### src/rtl/traffic_pkg.sv
// Shared encodings for the traffic-light controllers: phase codes, lamp codes, default timer width.
package traffic_pkg;

  localparam int DEF_TIME_W = 7;

  typedef enum logic [1:0] {
    PH_IDLE   = 2'b00,
    PH_GREEN  = 2'b01,
    PH_YELLOW = 2'b10,
    PH_ALLRED = 2'b11
  } phase_e;

  typedef enum logic [1:0] {
    LT_RED    = 2'b00,
    LT_YELLOW = 2'b01,
    LT_GREEN  = 2'b10,
    LT_FLASH  = 2'b11
  } light_e;

endpackage

### src/rtl/phase_timer.sv
// Phase countdown: loads a duration, counts down to zero, and flags the last cycle of the phase.
module phase_timer
  import traffic_pkg::*;
#(
  parameter int TIME_W = DEF_TIME_W
) (
  input  logic              clk_i,
  input  logic              rst_ni,
  input  logic              clear_i,
  input  logic              load_i,
  input  logic [TIME_W-1:0] load_val_i,
  output logic [TIME_W-1:0] count_o,
  output logic              last_o
);

  logic [TIME_W-1:0] count_q, count_d;
  logic              last_q;

  always_comb begin
    count_d = count_q;
    if (clear_i) begin
      count_d = '0;
    end else if (load_i) begin
      count_d = load_val_i;
    end else if (count_q != '0) begin
      count_d = count_q - TIME_W'(1);
    end
  end

  // last is registered from the next count so it lines up with count_o == 1
  always_ff @(posedge clk_i or negedge rst_ni) begin
    if (!rst_ni) begin
      count_q <= '0;
      last_q  <= 1'b0;
    end else begin
      count_q <= count_d;
      last_q  <= (count_d == TIME_W'(1));
    end
  end

  assign count_o = count_q;
  assign last_o  = last_q;

endmodule

### src/rtl/multi_lane_auto_ctrl.sv
// Round-robin automatic-mode controller for NUM_LANES approaches (GREEN/YELLOW/ALLRED).
// Define DEMAND_SKIP_EN to pick the next green lane by rotating priority over demand_i.
module multi_lane_auto_ctrl
  import traffic_pkg::*;
#(
  parameter  int NUM_LANES = 4,
  parameter  int TIME_W    = DEF_TIME_W,
  localparam int LANE_W    = $clog2(NUM_LANES)
) (
  input  logic                   clk_i,
  input  logic                   reset_ni,
  input  logic                   enable_i,
  input  logic [TIME_W-1:0]      green_time_i,
  input  logic [TIME_W-1:0]      yellow_time_i,
  input  logic [TIME_W-1:0]      allred_time_i,
  input  logic [NUM_LANES-1:0]   demand_i,
  output logic [2*NUM_LANES-1:0] lights_o,
  output logic [LANE_W-1:0]      active_lane_o,
  output logic [1:0]             phase_o,
  output logic [TIME_W-1:0]      time_left_o,
  output logic                   phase_done_o,
  output logic                   cycle_start_o
);

  phase_e                 phase_q, phase_d;
  logic [LANE_W-1:0]      lane_q, lane_d;
  logic [LANE_W-1:0]      target_q, target_d;
  logic [2*NUM_LANES-1:0] lights_q, lights_d;
  logic                   cycleStart_q, cycleStart_d;
  logic                   timerClear, timerLoad, timerLast;
  logic [TIME_W-1:0]      timerVal;
  logic [LANE_W:0]        pick;

  function automatic logic [TIME_W-1:0] atLeastOne(input logic [TIME_W-1:0] d);
    return (d == '0) ? TIME_W'(1) : d;
  endfunction

  // Returns {valid, lane}; valid=0 means no other lane wants service
  function automatic logic [LANE_W:0] pickNext(input logic [LANE_W-1:0] cur);
    logic [LANE_W:0] res;
    res = {1'b1, LANE_W'((int'(cur) + 1) % NUM_LANES)};
`ifdef DEMAND_SKIP_EN
    res = '0;
    for (int k = NUM_LANES - 1; k >= 1; k--) begin
      logic [LANE_W-1:0] idx;
      idx = LANE_W'((int'(cur) + k) % NUM_LANES);
      if (demand_i[idx]) res = {1'b1, idx};
    end
`endif
    return res;
  endfunction

`ifndef DEMAND_SKIP_EN
  logic unusedDemand;
  assign unusedDemand = ^demand_i;
`endif

  always_comb begin
    phase_d      = phase_q;
    lane_d       = lane_q;
    target_d     = target_q;
    cycleStart_d = 1'b0;
    timerClear   = 1'b0;
    timerLoad    = 1'b0;
    timerVal     = '0;
    pick         = pickNext(lane_q);
    if (!enable_i) begin
      phase_d    = PH_IDLE;
      lane_d     = '0;
      timerClear = 1'b1;
    end else begin
      case (phase_q)
        PH_IDLE: begin
          phase_d      = PH_GREEN;
          lane_d       = '0;
          timerLoad    = 1'b1;
          timerVal     = atLeastOne(green_time_i);
          cycleStart_d = 1'b1;
        end
        PH_GREEN: if (timerLast) begin
          timerLoad = 1'b1;
          if (pick[LANE_W]) begin
            phase_d  = PH_YELLOW;
            target_d = pick[LANE_W-1:0];
            timerVal = atLeastOne(yellow_time_i);
          end else begin
            timerVal = atLeastOne(green_time_i);
          end
        end
        PH_YELLOW: if (timerLast) begin
          timerLoad = 1'b1;
          if (allred_time_i != '0) begin
            phase_d  = PH_ALLRED;
            timerVal = allred_time_i;
          end else begin
            phase_d      = PH_GREEN;
            lane_d       = target_q;
            timerVal     = atLeastOne(green_time_i);
            cycleStart_d = (target_q == '0);
          end
        end
        PH_ALLRED: if (timerLast) begin
          timerLoad    = 1'b1;
          phase_d      = PH_GREEN;
          lane_d       = target_q;
          timerVal     = atLeastOne(green_time_i);
          cycleStart_d = (target_q == '0);
        end
        default: phase_d = PH_IDLE;
      endcase
    end

    lights_d = '0;
    for (int i = 0; i < NUM_LANES; i++) begin
      lights_d[2*i +: 2] = LT_RED;
      if (phase_d == PH_IDLE) begin
        lights_d[2*i +: 2] = LT_FLASH;
      end else if (LANE_W'(i) == lane_d) begin
        if (phase_d == PH_GREEN)  lights_d[2*i +: 2] = LT_GREEN;
        if (phase_d == PH_YELLOW) lights_d[2*i +: 2] = LT_YELLOW;
      end
    end
  end

  always_ff @(posedge clk_i or negedge reset_ni) begin
    if (!reset_ni) begin
      phase_q      <= PH_IDLE;
      lane_q       <= '0;
      target_q     <= '0;
      lights_q     <= '0;
      cycleStart_q <= 1'b0;
    end else begin
      phase_q      <= phase_d;
      lane_q       <= lane_d;
      target_q     <= target_d;
      lights_q     <= lights_d;
      cycleStart_q <= cycleStart_d;
    end
  end

  phase_timer #(.TIME_W(TIME_W)) uTimer (
    .clk_i      (clk_i),
    .rst_ni     (reset_ni),
    .clear_i    (timerClear),
    .load_i     (timerLoad),
    .load_val_i (timerVal),
    .count_o    (time_left_o),
    .last_o     (timerLast)
  );

  assign lights_o      = lights_q;
  assign active_lane_o = lane_q;
  assign phase_o       = phase_q;
  assign phase_done_o  = timerLast;
  assign cycle_start_o = cycleStart_q;

endmodule
### config.mk
export PLATFORM = ihp-sg13g2
export DESIGN_NAME = multi_lane_auto_ctrl
export DESIGN_NICKNAME = d
export VERILOG_FILES = /design/src/rtl/traffic_pkg.sv /design/src/rtl/phase_timer.sv /design/src/rtl/multi_lane_auto_ctrl.sv
export SDC_FILE = /design/constraint.sdc
export NUM_CORES = 1
export LEC_CHECK = 0
export BUFFER_PORTS_ARGS = -buffer_cell sg13g2_buf_2
export CAP_MARGIN = 10
export CORE_AREA = 20 20 105 108
export CTS_CLUSTER_DIAMETER = 50
export CTS_CLUSTER_SIZE = 7
export DETAILED_ROUTE_END_ITERATION = 10
export DIE_AREA = 0 0 125 128
export PLACE_DENSITY_LB_ADDON = 0.12
export RECOVER_POWER = 25
export REMOVE_ABC_BUFFERS = 1
export SKIP_CTS_REPAIR_TIMING = 1
export SYNTH_ARGS = -nofsm -noshare
export SYNTH_HDL_FRONTEND = slang
export SYNTH_SLANG_ARGS = --single-unit
### constraint.sdc
create_clock -name clk_i -period 3.5 [get_ports clk_i]
set_clock_uncertainty 0.15 [all_clocks]
set_input_delay 0.875 -clock clk_i [delete_from_list [all_inputs] [get_ports clk_i]]
set_output_delay 0.875 -clock clk_i [all_outputs]
set_load 0.01 [all_outputs]
==> results of run 1 <==
worst reg2reg max path: cells and delay by family, from the launching register on:
kind | cells | stage delay (ps)
compound gates | 2 | 440
buf+inv | 1 | 150
flops | 1 | 210
simple gates | 3 | 470
state kept, by name (all words and copies together) (netlist names):
register	flops
lights_o	8
cycle_start_o	1
target_q	2
active_lane_o	2
uTimer.count_o	7
uTimer.last_o	1
phase_o	2
cells in the final DEF (no fill, tap or decap), types with 6 or more instances in the layout:
master,instances
sg13g2_a22oi_1,6
sg13g2_buf_1,10
sg13g2_buf_2,43
sg13g2_dfrbpq_1,23
sg13g2_inv_1,14
sg13g2_nand2_1,14
sg13g2_nand2b_1,8
sg13g2_nand4_1,9
sg13g2_nor2_1,10
sg13g2_nor3_1,7
sg13g2_o21ai_1,22
power groups by stage:
| stage | combinational, mW | sequential, mW | clock [mW] |
|---|---|---|---|
| 2_1_floorplan | 0.131 | 0.467 | 0 |
| 3_3_place_gp | 0.236 | 0.457 | 0 |
| 3_5_place_dp | 0.237 | 0.459 | 0 |
| 4_1_cts | 0.239 | 0.455 | 0.119 |
| 5_1_grt | 0.259 | 0.460 | 0.131 |
| 6_report | 0.239 | 0.454 | 0.114 |
synth_stat cells (2+ instances only):
| cell type | n |
|---|---|
| sg13g2_dfrbpq_1 | 23 |
| sg13g2_o21ai_1 | 22 |
| sg13g2_nand2_1 | 14 |
| sg13g2_inv_1 | 13 |
| sg13g2_nor2_1 | 10 |
| sg13g2_nand4_1 | 9 |
| sg13g2_nand2b_1 | 8 |
| sg13g2_nor3_1 | 7 |
| sg13g2_a22oi_1 | 6 |
| sg13g2_a21oi_1 | 5 |
| sg13g2_buf_1 | 5 |
| sg13g2_nand3b_1 | 5 |
| sg13g2_a21o_1 | 4 |
| sg13g2_and2_1 | 3 |
| sg13g2_and3_1 | 3 |
| sg13g2_nand3_1 | 3 |
| sg13g2_nor2b_1 | 3 |
| sg13g2_a221oi_1 | 2 |
| sg13g2_and4_1 | 2 |
| sg13g2_nor4_1 | 2 |
| sg13g2_nor4_2 | 2 |
| sg13g2_or3_1 | 2 |
| sg13g2_or4_1 | 2 |
| sg13g2_xnor2_1 | 2 |
area by class of cell:
class | count | area [µm²] | area share (%)
clock inverters | 1 | 5.44 | 0.185
clock buffers | 5 | 72.6 | 2.46
repair buffers | 53 | 463 | 15.7
flip-flops and latches | 23 | 1130 | 38.3
inverters | 14 | 78.0 | 2.65
multi-input cells | 119 | 1200 | 40.7
worst min-delay path by stage:
stage,start,slack (ps),to,depth (start not counted)
after global placement,target_q[0],140,target_q[0],2
after global routing,target_q[1],180,target_q[1],2
after floorplan,target_q[0],120,target_q[0],2
after detailed placement,target_q[1],140,target_q[1],2
final,target_q[1],150,target_q[1],2
after CTS,target_q[1],160,target_q[1],2
routing by layer:
| metal | track usage, % | vias up | wire length, µm |
|---|---|---|---|
| Metal1 | - | 702 | - |
| Metal2 | 11.9 | 614 | 2890 |
| Metal3 | 8.41 | 29 | 2740 |
| Metal4 | 0 | 0 | 147 |
| Metal5 | 0 | - | 0 |
cell families after synthesis:
group | count (synthesis) | share of synthesized area [%]
simple gates | 77 | 31.2
compound gates | 39 | 15.9
buf+inv | 20 | 5.25
xor+xnor | 3 | 1.77
flops | 23 | 45.9
per-stage QoR:
stage | utilization [%] | instances
6_report | 41.9 | 215
2_1_floorplan | - | 156
4_1_cts | 41.9 | 215
3_3_place_gp | 40.8 | 209
3_5_place_dp | 40.8 | 209
5_1_grt | 41.9 | 215
==> impl_summary.md, run 1 <==
Route
The violation count after the first detailed-route iteration is between 70 and 80. The number of detailed-route iterations in the first pass is 4. The routed design has a little under 6000 µm of wire. The mean routed wirelength per cell is roughly 27 µm. In the routed layout, each cell is associated on average with a via count of about 6.3. The final route contains ~1300 vias.

The number of design rule violations left after detail routing is 0. The number of nets still failing antenna checks after routing is 0.

Job
The max-capacitance violation count is 0.

Die
The initial standard-cell utilization of the core is 34.9%. The die covers approximately 16000 µm². The tap cell instance count is 0.

The number of primary I/O pins is 49. The width of the die is about 130 µm. The floorplan row count is 22. The vertical die dimension is about 130 µm. The core footprint is about 7000 µm².

Power
The sequential power share is between 50% and 60%. The switching power is roughly 0.23 mW. Of the total power, the share spent switching nets is 28.6%. The clock network burns 14.2% of the power. IR analysis of the VDD net gives a maximum drop of roughly 1400 µV. The design internal power is 0.576 mW.

Combinational logic burns 29.6% of the power. In this run the static leakage power is around 270 nW. The ratio of total power to cell area is about 270 nW/µm².

The total chip power is roughly 0.81 mW.

Timing
The number of max-fanout violations in the final report came to 0. The maximum achievable frequency is between 0.4 and 0.5 GHz. The final number of max-transition violations is 0. The worst slack on hold paths is ~150 ps.

Setup violations remaining at the end of the flow were counted as 0. The worst max-slew margin expressed relative to the limit is between 80% and 90%. In the post-route analysis, the smallest setup slack over all paths is 1480 ps. The number of hold violations in the final report is 0. The clock period minus worst slack is just over 2000 ps.

The final cycle utilization of the critical path is between 50% and 60%. Setup repair after global routing left no endpoint under its margin. For the final routed database, the setup TNS stands at 0 ps. At the pin with the least slew margin, the transition time is between 300 and 400 ps.

Critical path
The worst reg2reg path endpoint is uTimer.last_o. The worst register-to-register path begins at phase_o[1]. The data required time of the critical path is approximately 3400 ps. Across all register-to-register paths, the minimum setup slack is slightly below 2000 ps. The endpoint type of the worst setup path is a flop. In this run the number of cells on the critical path is 6. The number of buffers and inverters on the critical path is 1. The most critical setup path has its endpoint at uTimer.last_o. Counting cells, the worst reg-to-reg path comes to 6. On the critical path the largest part of the delay comes from simple AND/OR/NAND/NOR gates. STA classifies the critical path startpoint as an input port. The critical path starts at allred_time_i[1]. Traced cell by cell, the critical path runs through buf_2, or4_1, o21ai_1, and3_1, a221oi_1, nor4_2. The largest individual stage delay along the critical path comes from the cell sg13g2_o21ai_1. Of all nets on the critical path, the largest fanout is 6. The largest single stage delay on the critical path is roughly 270 ps. The critical path in this run is classified as input port to flop. Data arrives at the worst endpoint at ~1900 ps.

Logic synthesis
In this run the cell area of the synthesized design comes to 2450 µm². Averaged over all synthesized cells, the footprint is between 15 and 20 µm². Synthesis inferred 23 register bits. For this run, the number of Yosys warnings is 1. The commonest register cell after synthesis is sg13g2_dfrbpq_1. In the post-synthesis netlist, the biggest area contributors are sg13g2_dfrbpq_1, sg13g2_o21ai_1, sg13g2_nand2_1, sg13g2_nand4_1, sg13g2_nand2b_1. The proportion of netlist area held by the largest area contributor is 45.9%.

Of all cell types, the one taking the most synthesized area is sg13g2_dfrbpq_1. The netlist uses 29 different library cells. The share of the Yosys chip area taken by registers is about 46%. The number of instances in the synthesized netlist is ~160.

Clock tree
In this run the deepest clock path goes through 2 buffers. At the later pin of the worst-skew pair, clock insertion delay measures approximately 200 ps. The clock-pin transition on the worst setup and hold timing paths is 50 ps.

TritonCTS built the clock tree. The H-tree depth is 2. The tree is rooted in a sg13g2_buf_4. The total clock buffers created by CTS is 5.

The sink count of the clock tree is 23.

Final layout
Relative to the synthesized area, the layout overhead comes to 20.0%. The layout filler cell count is between 400 and 500. Of the cells placed in the final design, the portion with a size suffix greater than 1 is 24.7%. The number of antenna diodes in the final layout is 0.

The final layout contains 244 nets. Summing all non-filler instances in the final layout gives an area of 2940 µm².

GRT
The number of global-route vias before repair was ~1400. The total congestion overflow is 0. Global routing used about 5.0% of the available tracks. The pin count of the biggest net entering global routing is 9. The initial antenna violation count is 0.

The first global-routing pass estimated between 8000 and 9000 µm of wire.

Place
The sum of net half-perimeters after detailed placement is between 4000 and 5000 µm. The routability congestion estimate from global placement is approximately 0.53. The quantity of I/O buffers inserted on ports is 44.

The instance area after placement is around 2900 µm². The setup slack after placement is roughly 1300 ps.

Run status
The flow ran to the end, and the final reports show no timing, DRC or antenna violations.

Hold path
The path type of the worst min-delay path is flop to flop.
No activity file was read; power rests on OpenSTA's default activity.
==> inputs of run 2 (changes only) <==
- ABC_AREA: unset -> 1
- CORE_AREA: 20 20 105 108 -> 20 20 106 109
- DIE_AREA: 0 0 125 128 -> 0 0 126 129
- clock period: 3.5 -> 1.94 ns (I/O delays scaled with it)
==> run 2 against run 1 <==
Net effect:
- first-iteration DRC count shrank 53%
- register-to-register slack got worse by 1400 ps
- sequential cell count unchanged
- hold slack better by 19 ps
- setup slack got worse by 1000 ps
- final cell count increased by 13%
- clock power up 75%
- critical path type unchanged
- critical endpoint unchanged
- largest power group unchanged
==> impl_summary.md, run 2 <==
Timing
The number of max-fanout violations in the final report is 0. Derived from the worst setup path, the maximum achievable clock frequency is a little under 0.7 GHz. The worst max-slew margin expressed relative to the limit is between 80% and 90%. The number of hold violations in the final report is 0. The number of setup violations in the final report is 0. Setup repair after global routing left no endpoint under its margin.

The final number of max-transition violations is 0. After layout, the worst path uses around 76% of the clock period. The worst setup margin is between 400 and 500 ps. For the final routed database, the setup TNS stands at 0 ps. The measured slew at the worst slew-check pin is 251 ps. Subtracting the final worst setup slack from the clock period gives approximately 1500 ps.

Logic synthesis
In this run, distinct cell masters in the synthesized netlist total 23. Summed over all instances, the cell type with the most area after synthesis is sg13g2_dfrbpq_1. Of the synthesized area, sequential elements account for 44.8%. After synthesis, the most frequently instantiated cells are sg13g2_nand2_1, sg13g2_dfrbpq_1, sg13g2_inv_1, sg13g2_nor2_1, sg13g2_nand3_1. After synthesis, the cell types taking the most area are sg13g2_dfrbpq_1, sg13g2_nand2_1, sg13g2_nor2_2, sg13g2_inv_1, sg13g2_nand2_2. The most common cell in the synthesized netlist is sg13g2_nand2_1. The proportion of netlist area held by the largest area contributor is ~45%.

In the synthesized netlist, the number of instances is 190. For this run, the number of Yosys warnings is 1. After synthesis the netlist holds a flip-flop and latch count of 23. The average instance area after synthesis is ~13 µm².

The synthesized netlist occupies a cell area of roughly 2500 µm². The commonest register cell after synthesis is sg13g2_dfrbpq_1.

GRT
The first global-routing pass estimated slightly above 8000 µm of wire. The number of global-route vias before repair came to 1333. Global routing used under 10% of the available tracks.

Entering global routing, the biggest net connects 9 pins. After global routing the overflow that remains totals 0. The initial antenna violation count came to 0.

Die
The total area inside the core boundary comes to 7110 µm². The width of the die is 126 µm. The floorplan row count is 22. From bottom edge to top edge, the die measures between 100 and 150 µm. The number of primary I/O pins is 49.

The initial standard-cell utilization of the core is between 30% and 40%. The floorplan step defined a die boundary enclosing around 16000 µm². The tap cell instance count is 0.

Hold path
The tightest min-delay check is of the flop to flop type.

Critical path
The endpoint type of the worst setup path is a flop. The delay of the slowest cell on the worst path is approximately 140 ps. Walking the worst path, the cells encountered are buf_2, nor3_1, nand2_2, nand2_2, nand2_1, nand2_2, buf_1, nand2_1, o21ai_1, a21oi_1, nand2_1, nor2_2.

The category of the critical setup timing path is input port to flop. The worst setup path is launched from an input port. The dominant delay contributor by cell family on the critical path is simple AND/OR/NAND/NOR gates. The number of buffers and inverters on the critical path is 2. Of all nets on the critical path, the largest fanout is 6. At the worst endpoint, the required time is around 1900 ps.

The worst-path cell with the longest stage delay is sg13g2_buf_1. The worst endpoint data arrival time is about 1400 ps.

Clock tree
After clock tree synthesis, the clock-pin slew on the worst setup and hold paths is approximately 50 ps. Counting along the longest clock path gives a buffer depth of 2. The H-tree generated during clock tree synthesis spans 2 levels.

The cell sitting at the root of the clock tree is a sg13g2_buf_4. In this run, CTS created clock tree buffers numbering 5. The clock insertion delay at the later pin of the skew report is around 190 ps.

CTS saw 23 sinks. The CTS tree is built.

Route
The total routed wire length on the Metal2 layer is between 2000 and 3000 µm. The first routing iteration left 37 violations. The first TritonRoute pass finished after 4 iterations. The number of design rule violations left after detail routing is 0. For this block, the via count after detailed routing is about 1300. The total wire length is between 5000 and 6000 µm. The Metal3 routed wirelength is between 2000 and 2500 µm. The total Metal4 wirelength after detailed routing is ~63 µm. The mean routed wirelength per cell is around 21 µm. In the routed layout, each cell is associated on average with a via count of ~5.2.

The number of nets still failing antenna checks after routing is 0.

Place
The sum of net half-perimeters after detailed placement is between 4000 and 5000 µm. Routability-driven placement finished with a final weighted congestion of between 0.4 and 0.5. Input and output buffers added on the ports amount to between 40 and 50. At the placement stage, the worst setup path has a slack of approximately 250 ps.

Final layout
The post-route netlist has 32.8% of its cells at a drive strength greater than 1. 0 antenna diodes ended up in the layout. The library cell used most frequently in the layout, excluding fill and tap cells, is sg13g2_nand2_1. Leaving out fill and tap cells, the most frequent cells in the layout are sg13g2_nand2_1, sg13g2_buf_2, sg13g2_dfrbpq_1. The number of flip-flops under the largest register name is 8. The layout overhead on the synthesized area is 20.0%. The number of nets at the end of the flow is around 270.

Power
For this design the static power due to leakage is between 200 and 300 nW. The worst supply voltage drop on vdd is roughly 4500 µV. The ratio of total power to cell area is around 510 nW/µm².

Run status
The run finished with clean final reports.

Job
The tool flagged a number of max-cap violations equal to 0.
[run 2: cell families (layout without fill, tap and decap cells)]
| logic type | count (synthesis) | count (layout) | synth area share [%] |
|---|---|---|---|
| simple gates | 112 | 112 | 38.1 |
| buf+inv | 31 | 85 | 7.64 |
| flops | 23 | 23 | 44.8 |
| compound gates | 22 | 22 | 8.36 |
| xor+xnor | 2 | 2 | 1.15 |
[run 2: worst paths after layout]
path                                    from             to  slack (ps)  depth (start not counted)
max in group asynchronous           reset_ni     phase_o[1]         890                          2
min in group asynchronous           reset_ni     phase_o[0]         460                          1
setup reg to reg           uTimer.count_o[0]  uTimer.last_o         570                         13
hold / removal                   target_q[0]    target_q[0]         170                          2
hold reg to reg                  target_q[0]    target_q[0]         170                          2
setup / recovery            allred_time_i[6]  uTimer.last_o         460                         12
[run 2: final cells by class]
| cell class | instances | area [µm²] |
|---|---|---|
| Fill cell | 469 | 4090 |
| Sequential cell | 23 | 1130 |
| Clock inverter | 1 | 5.44 |
| Clock buffer | 5 | 72.6 |
| Inverter | 29 | 176 |
| Multi-Input combinational cell | 136 | 1200 |
| Timing Repair Buffer | 50 | 441 |
[run 2: power by group]
part | total (mW) | switching, mW | internal [mW]
combinational | 0.519 | 0.313 | 0.206
sequential | 0.832 | 0.0542 | 0.778
clock | 0.200 | 0.103 | 0.0966
total | 1.55 | 0.470 | 1.08
[run 2: worst reg2reg max path: stages (launching register included)]
cell and delay, ps:
sg13g2_dfrbpq_1 220, sg13g2_nor2_2 90, sg13g2_nand2_2 70, sg13g2_nor2_2 90
sg13g2_nand2b_2 80, sg13g2_nor2_2 70, sg13g2_nand2_2 60, sg13g2_inv_2 30
sg13g2_nor2b_2 50, sg13g2_inv_1 40, sg13g2_a21oi_1 30, sg13g2_a21oi_1 110
sg13g2_nand2_1 90, sg13g2_nor2_2 70
[run 2: per-stage QoR]
step	instances	hold WS (ps)	area, µm²	power (mW)	utilization (%)
2_1_floorplan	188	140	2500	1.19	-
3_3_place_gp	238	158	2940	1.37	41.4
3_5_place_dp	238	159	2940	1.37	41.4
4_1_cts	244	175	3020	1.57	42.5
5_1_grt	244	210	3020	1.65	42.5
6_report	244	172	3020	1.55	42.5
[run 2: routing by layer]
| layer | part of all wire [%] | up-vias | GRT usage (%) |
|---|---|---|---|
| Metal4 | 1.2 | 0 | 0 |
| Metal5 | 0 | - | 0 |
| Metal3 | 44 | 13 | 7.19 |
| Metal1 | - | 722 | - |
| Metal2 | 55 | 530 | 11.9 |
==> inputs of run 3 (changes only) <==
- clock period: 1.94 -> 1.4 ns (I/O delays scaled with it)
==> run 3 against run 2 <==
Net effect:
- non-clock buffer count is 37 higher
- highest routed layer unchanged
- hold slack better by 5.5 ps
- largest cell class unchanged
- global-route usage is 0.064 points higher
- final cell count is 15% higher
==> impl_summary.md, run 3 (synthesized netlist as in run 2, its figures left out) <==
Run status
The flow ran to the end, and the final reports show no timing, DRC or antenna violations.

Critical path
The worst endpoint data arrival time is around 1300 ps. The worst setup path is launched from an input port. The data required time of the critical path is 1320 ps. The critical path in this run is classified as input port to flop. The worst-path maximum fanout is 2.

The endpoint type of the worst setup path is a flop. The number of cells on the worst reg-to-reg path is 13.

Place
After detailed placement, the design holds a cell count of around 260. Port buffering added 44 buffers. Detailed placement finished with a half-perimeter wire length of ~4400 µm. Once placement finished, the instance area stood at a little over 3000 µm². Routability-driven placement finished with a final weighted congestion of approximately 0.48.

Clock tree
CTS placed an instance of sg13g2_buf_4 at the clock tree root. The H-tree generated during clock tree synthesis spans 2 levels. The total clock buffers created by CTS is 5. After clock tree synthesis, the clock-pin slew on the worst setup and hold paths is roughly 50 ps. The clock reaches the later pin of the worst-skew pair after around 190 ps. The CTS tree is built. The maximum buffer depth of the clock tree is 2.

The sink count of the clock tree is 23.

Hold path
The count of cells along the worst hold path is 2. The tightest min-delay check is of the flop to flop type.

Timing
The maximum achievable frequency is 0.738 GHz. The clock period could shrink to about 1400 ps. The number of hold violations in the final report is 0.

The measured slew at the worst slew-check pin is ~270 ps. The number of setup violations in the final report is 0. The setup TNS is 0 ps. Setup repair after global routing could not meet its margin everywhere. The final cycle utilization of the critical path is a little over nine tenths.

The final number of max-transition violations was 0. The number of max-fanout violations in the final report was 0. The worst max-slew margin expressed relative to the limit is about nine tenths.

Power
The completed layout was analyzed and its total power is between 2 and 2.5 mW. For this design the static power due to leakage is 242 nW. The worst supply voltage drop on vdd is 5900 µV. The ratio of total power to cell area is 660 nW/µm².

GRT
The first-pass GRT wire length is 8360 µm. Global routing finished with a remaining overflow of 0. The number of global-route vias before repair is approximately 1400.

The initial antenna violation count is 0. Entering global routing, the biggest net connects 9 pins. Global routing used about 4.7% of the available tracks.

Job
The max-capacitance violation count is 0.

Route
The number of detailed-route iterations in the first pass is 4. The final route contains ~1400 vias. The detail route stage leaves a number of antenna-violating nets equal to 0. For this run, design rule violations remaining after detail routing come to 0. Wires add up to 5550 µm.

The average via count per standard cell is between 4 and 5. Dividing the detail-routed wire length by the instance count gives ~20 µm. The violation count after the first detailed-route iteration is 36.

Die
For this design the top-level I/O count stands at 49. The vertical die dimension is around 130 µm. The floorplan row count is 22. For this configuration, the core starts out at a cell density of between 30% and 40%. The tap cell instance count is 0.

The die area is between 15000 and 20000 µm². The width of the die is approximately 130 µm. After floorplanning, the core was sized to cover roughly 7100 µm².

Final layout
The antenna cell count is 0. The layout filler cell count is between 400 and 500. The number of nets at the end of the flow is 310.

The final standard cell count with taps included and fillers excluded is approximately 280. In the final layout, the multi-input gates occupy around 1200 µm². The register cell area after layout is approximately 1100 µm². Summing all non-filler instances in the final layout gives an area of ~3500 µm². The most common cell after layout, fill and taps aside is sg13g2_buf_1. Of the cells placed in the final design, the portion with a size suffix greater than 1 is between 30% and 40%. From synthesis to final layout, the design area changed by 37.3%. The top cell types in the final layout, fill and taps aside, are sg13g2_buf_1, sg13g2_nand2_1, sg13g2_buf_2. The register with the most flip-flops in the layout has 8 of them.
## run 3: cell count changes in the layout (fill, tap and decap cells not counted), sizes merged
cell and change:
buf +37
## run 3: area by class of cell
class	instances	share of cell area (%)
multi-input cells	136	35.8
flip-flops and latches	23	32.8
repair buffers	87	23.3
inverters	29	5.83
clock buffers	5	2.10
clock inverters	1	0.158
## run 3: path summary, 6_finish.rpt
check,from,end,slack (ps)
max reg2reg,uTimer.count_o[0],uTimer.last_o,80
max in group asynchronous,reset_ni,active_lane_o[0],470
min in group asynchronous,reset_ni,active_lane_o[1],330
min reg2reg,target_q[0],target_q[0],180
min,target_q[0],target_q[0],180
max,allred_time_i[3],uTimer.last_o,40
## run 3: worst max-delay path: stages
cell            delay [ps]
sg13g2_buf_8            60
sg13g2_inv_4            20
sg13g2_buf_1            60
sg13g2_buf_1            60
sg13g2_buf_1            60
sg13g2_buf_1            60
sg13g2_buf_1            70
sg13g2_buf_1            60
sg13g2_nor2_1           40
sg13g2_a22oi_1          90
sg13g2_nand2_1          80
sg13g2_nand2_1          50
sg13g2_nand2_2          60
sg13g2_nor2_2           60
sg13g2_nand2_2          50
sg13g2_nor2_2           40
## run 3: per-layer routing
layer | GRT usage (%) | vias to the layer above | wire length (µm) | part of all wire, %
Metal3 | 7.38 | 2 | 2350 | 42
Metal2 | 12.0 | 583 | 3190 | 57
Metal1 | - | 794 | - | -
Metal5 | 0 | - | 0 | 0
Metal4 | 0 | 0 | 15 | 0.27
## run 3: power by group
part	internal [mW]	total, mW	switching [mW]
Combinational	0.380	0.857	0.477
Clock	0.134	0.266	0.132
Sequential	1.09	1.16	0.0733
## run 3: stage by stage
stage	worst slack, ps	hold slack, ps	utilization (%)
floorplan	52.6	140	-
global placement	-138	158	43.6
detailed placement	-139	163	43.6
CTS	55.7	178	44.7
global route	-38.2	196	48.6
finish	44.1	178	48.6
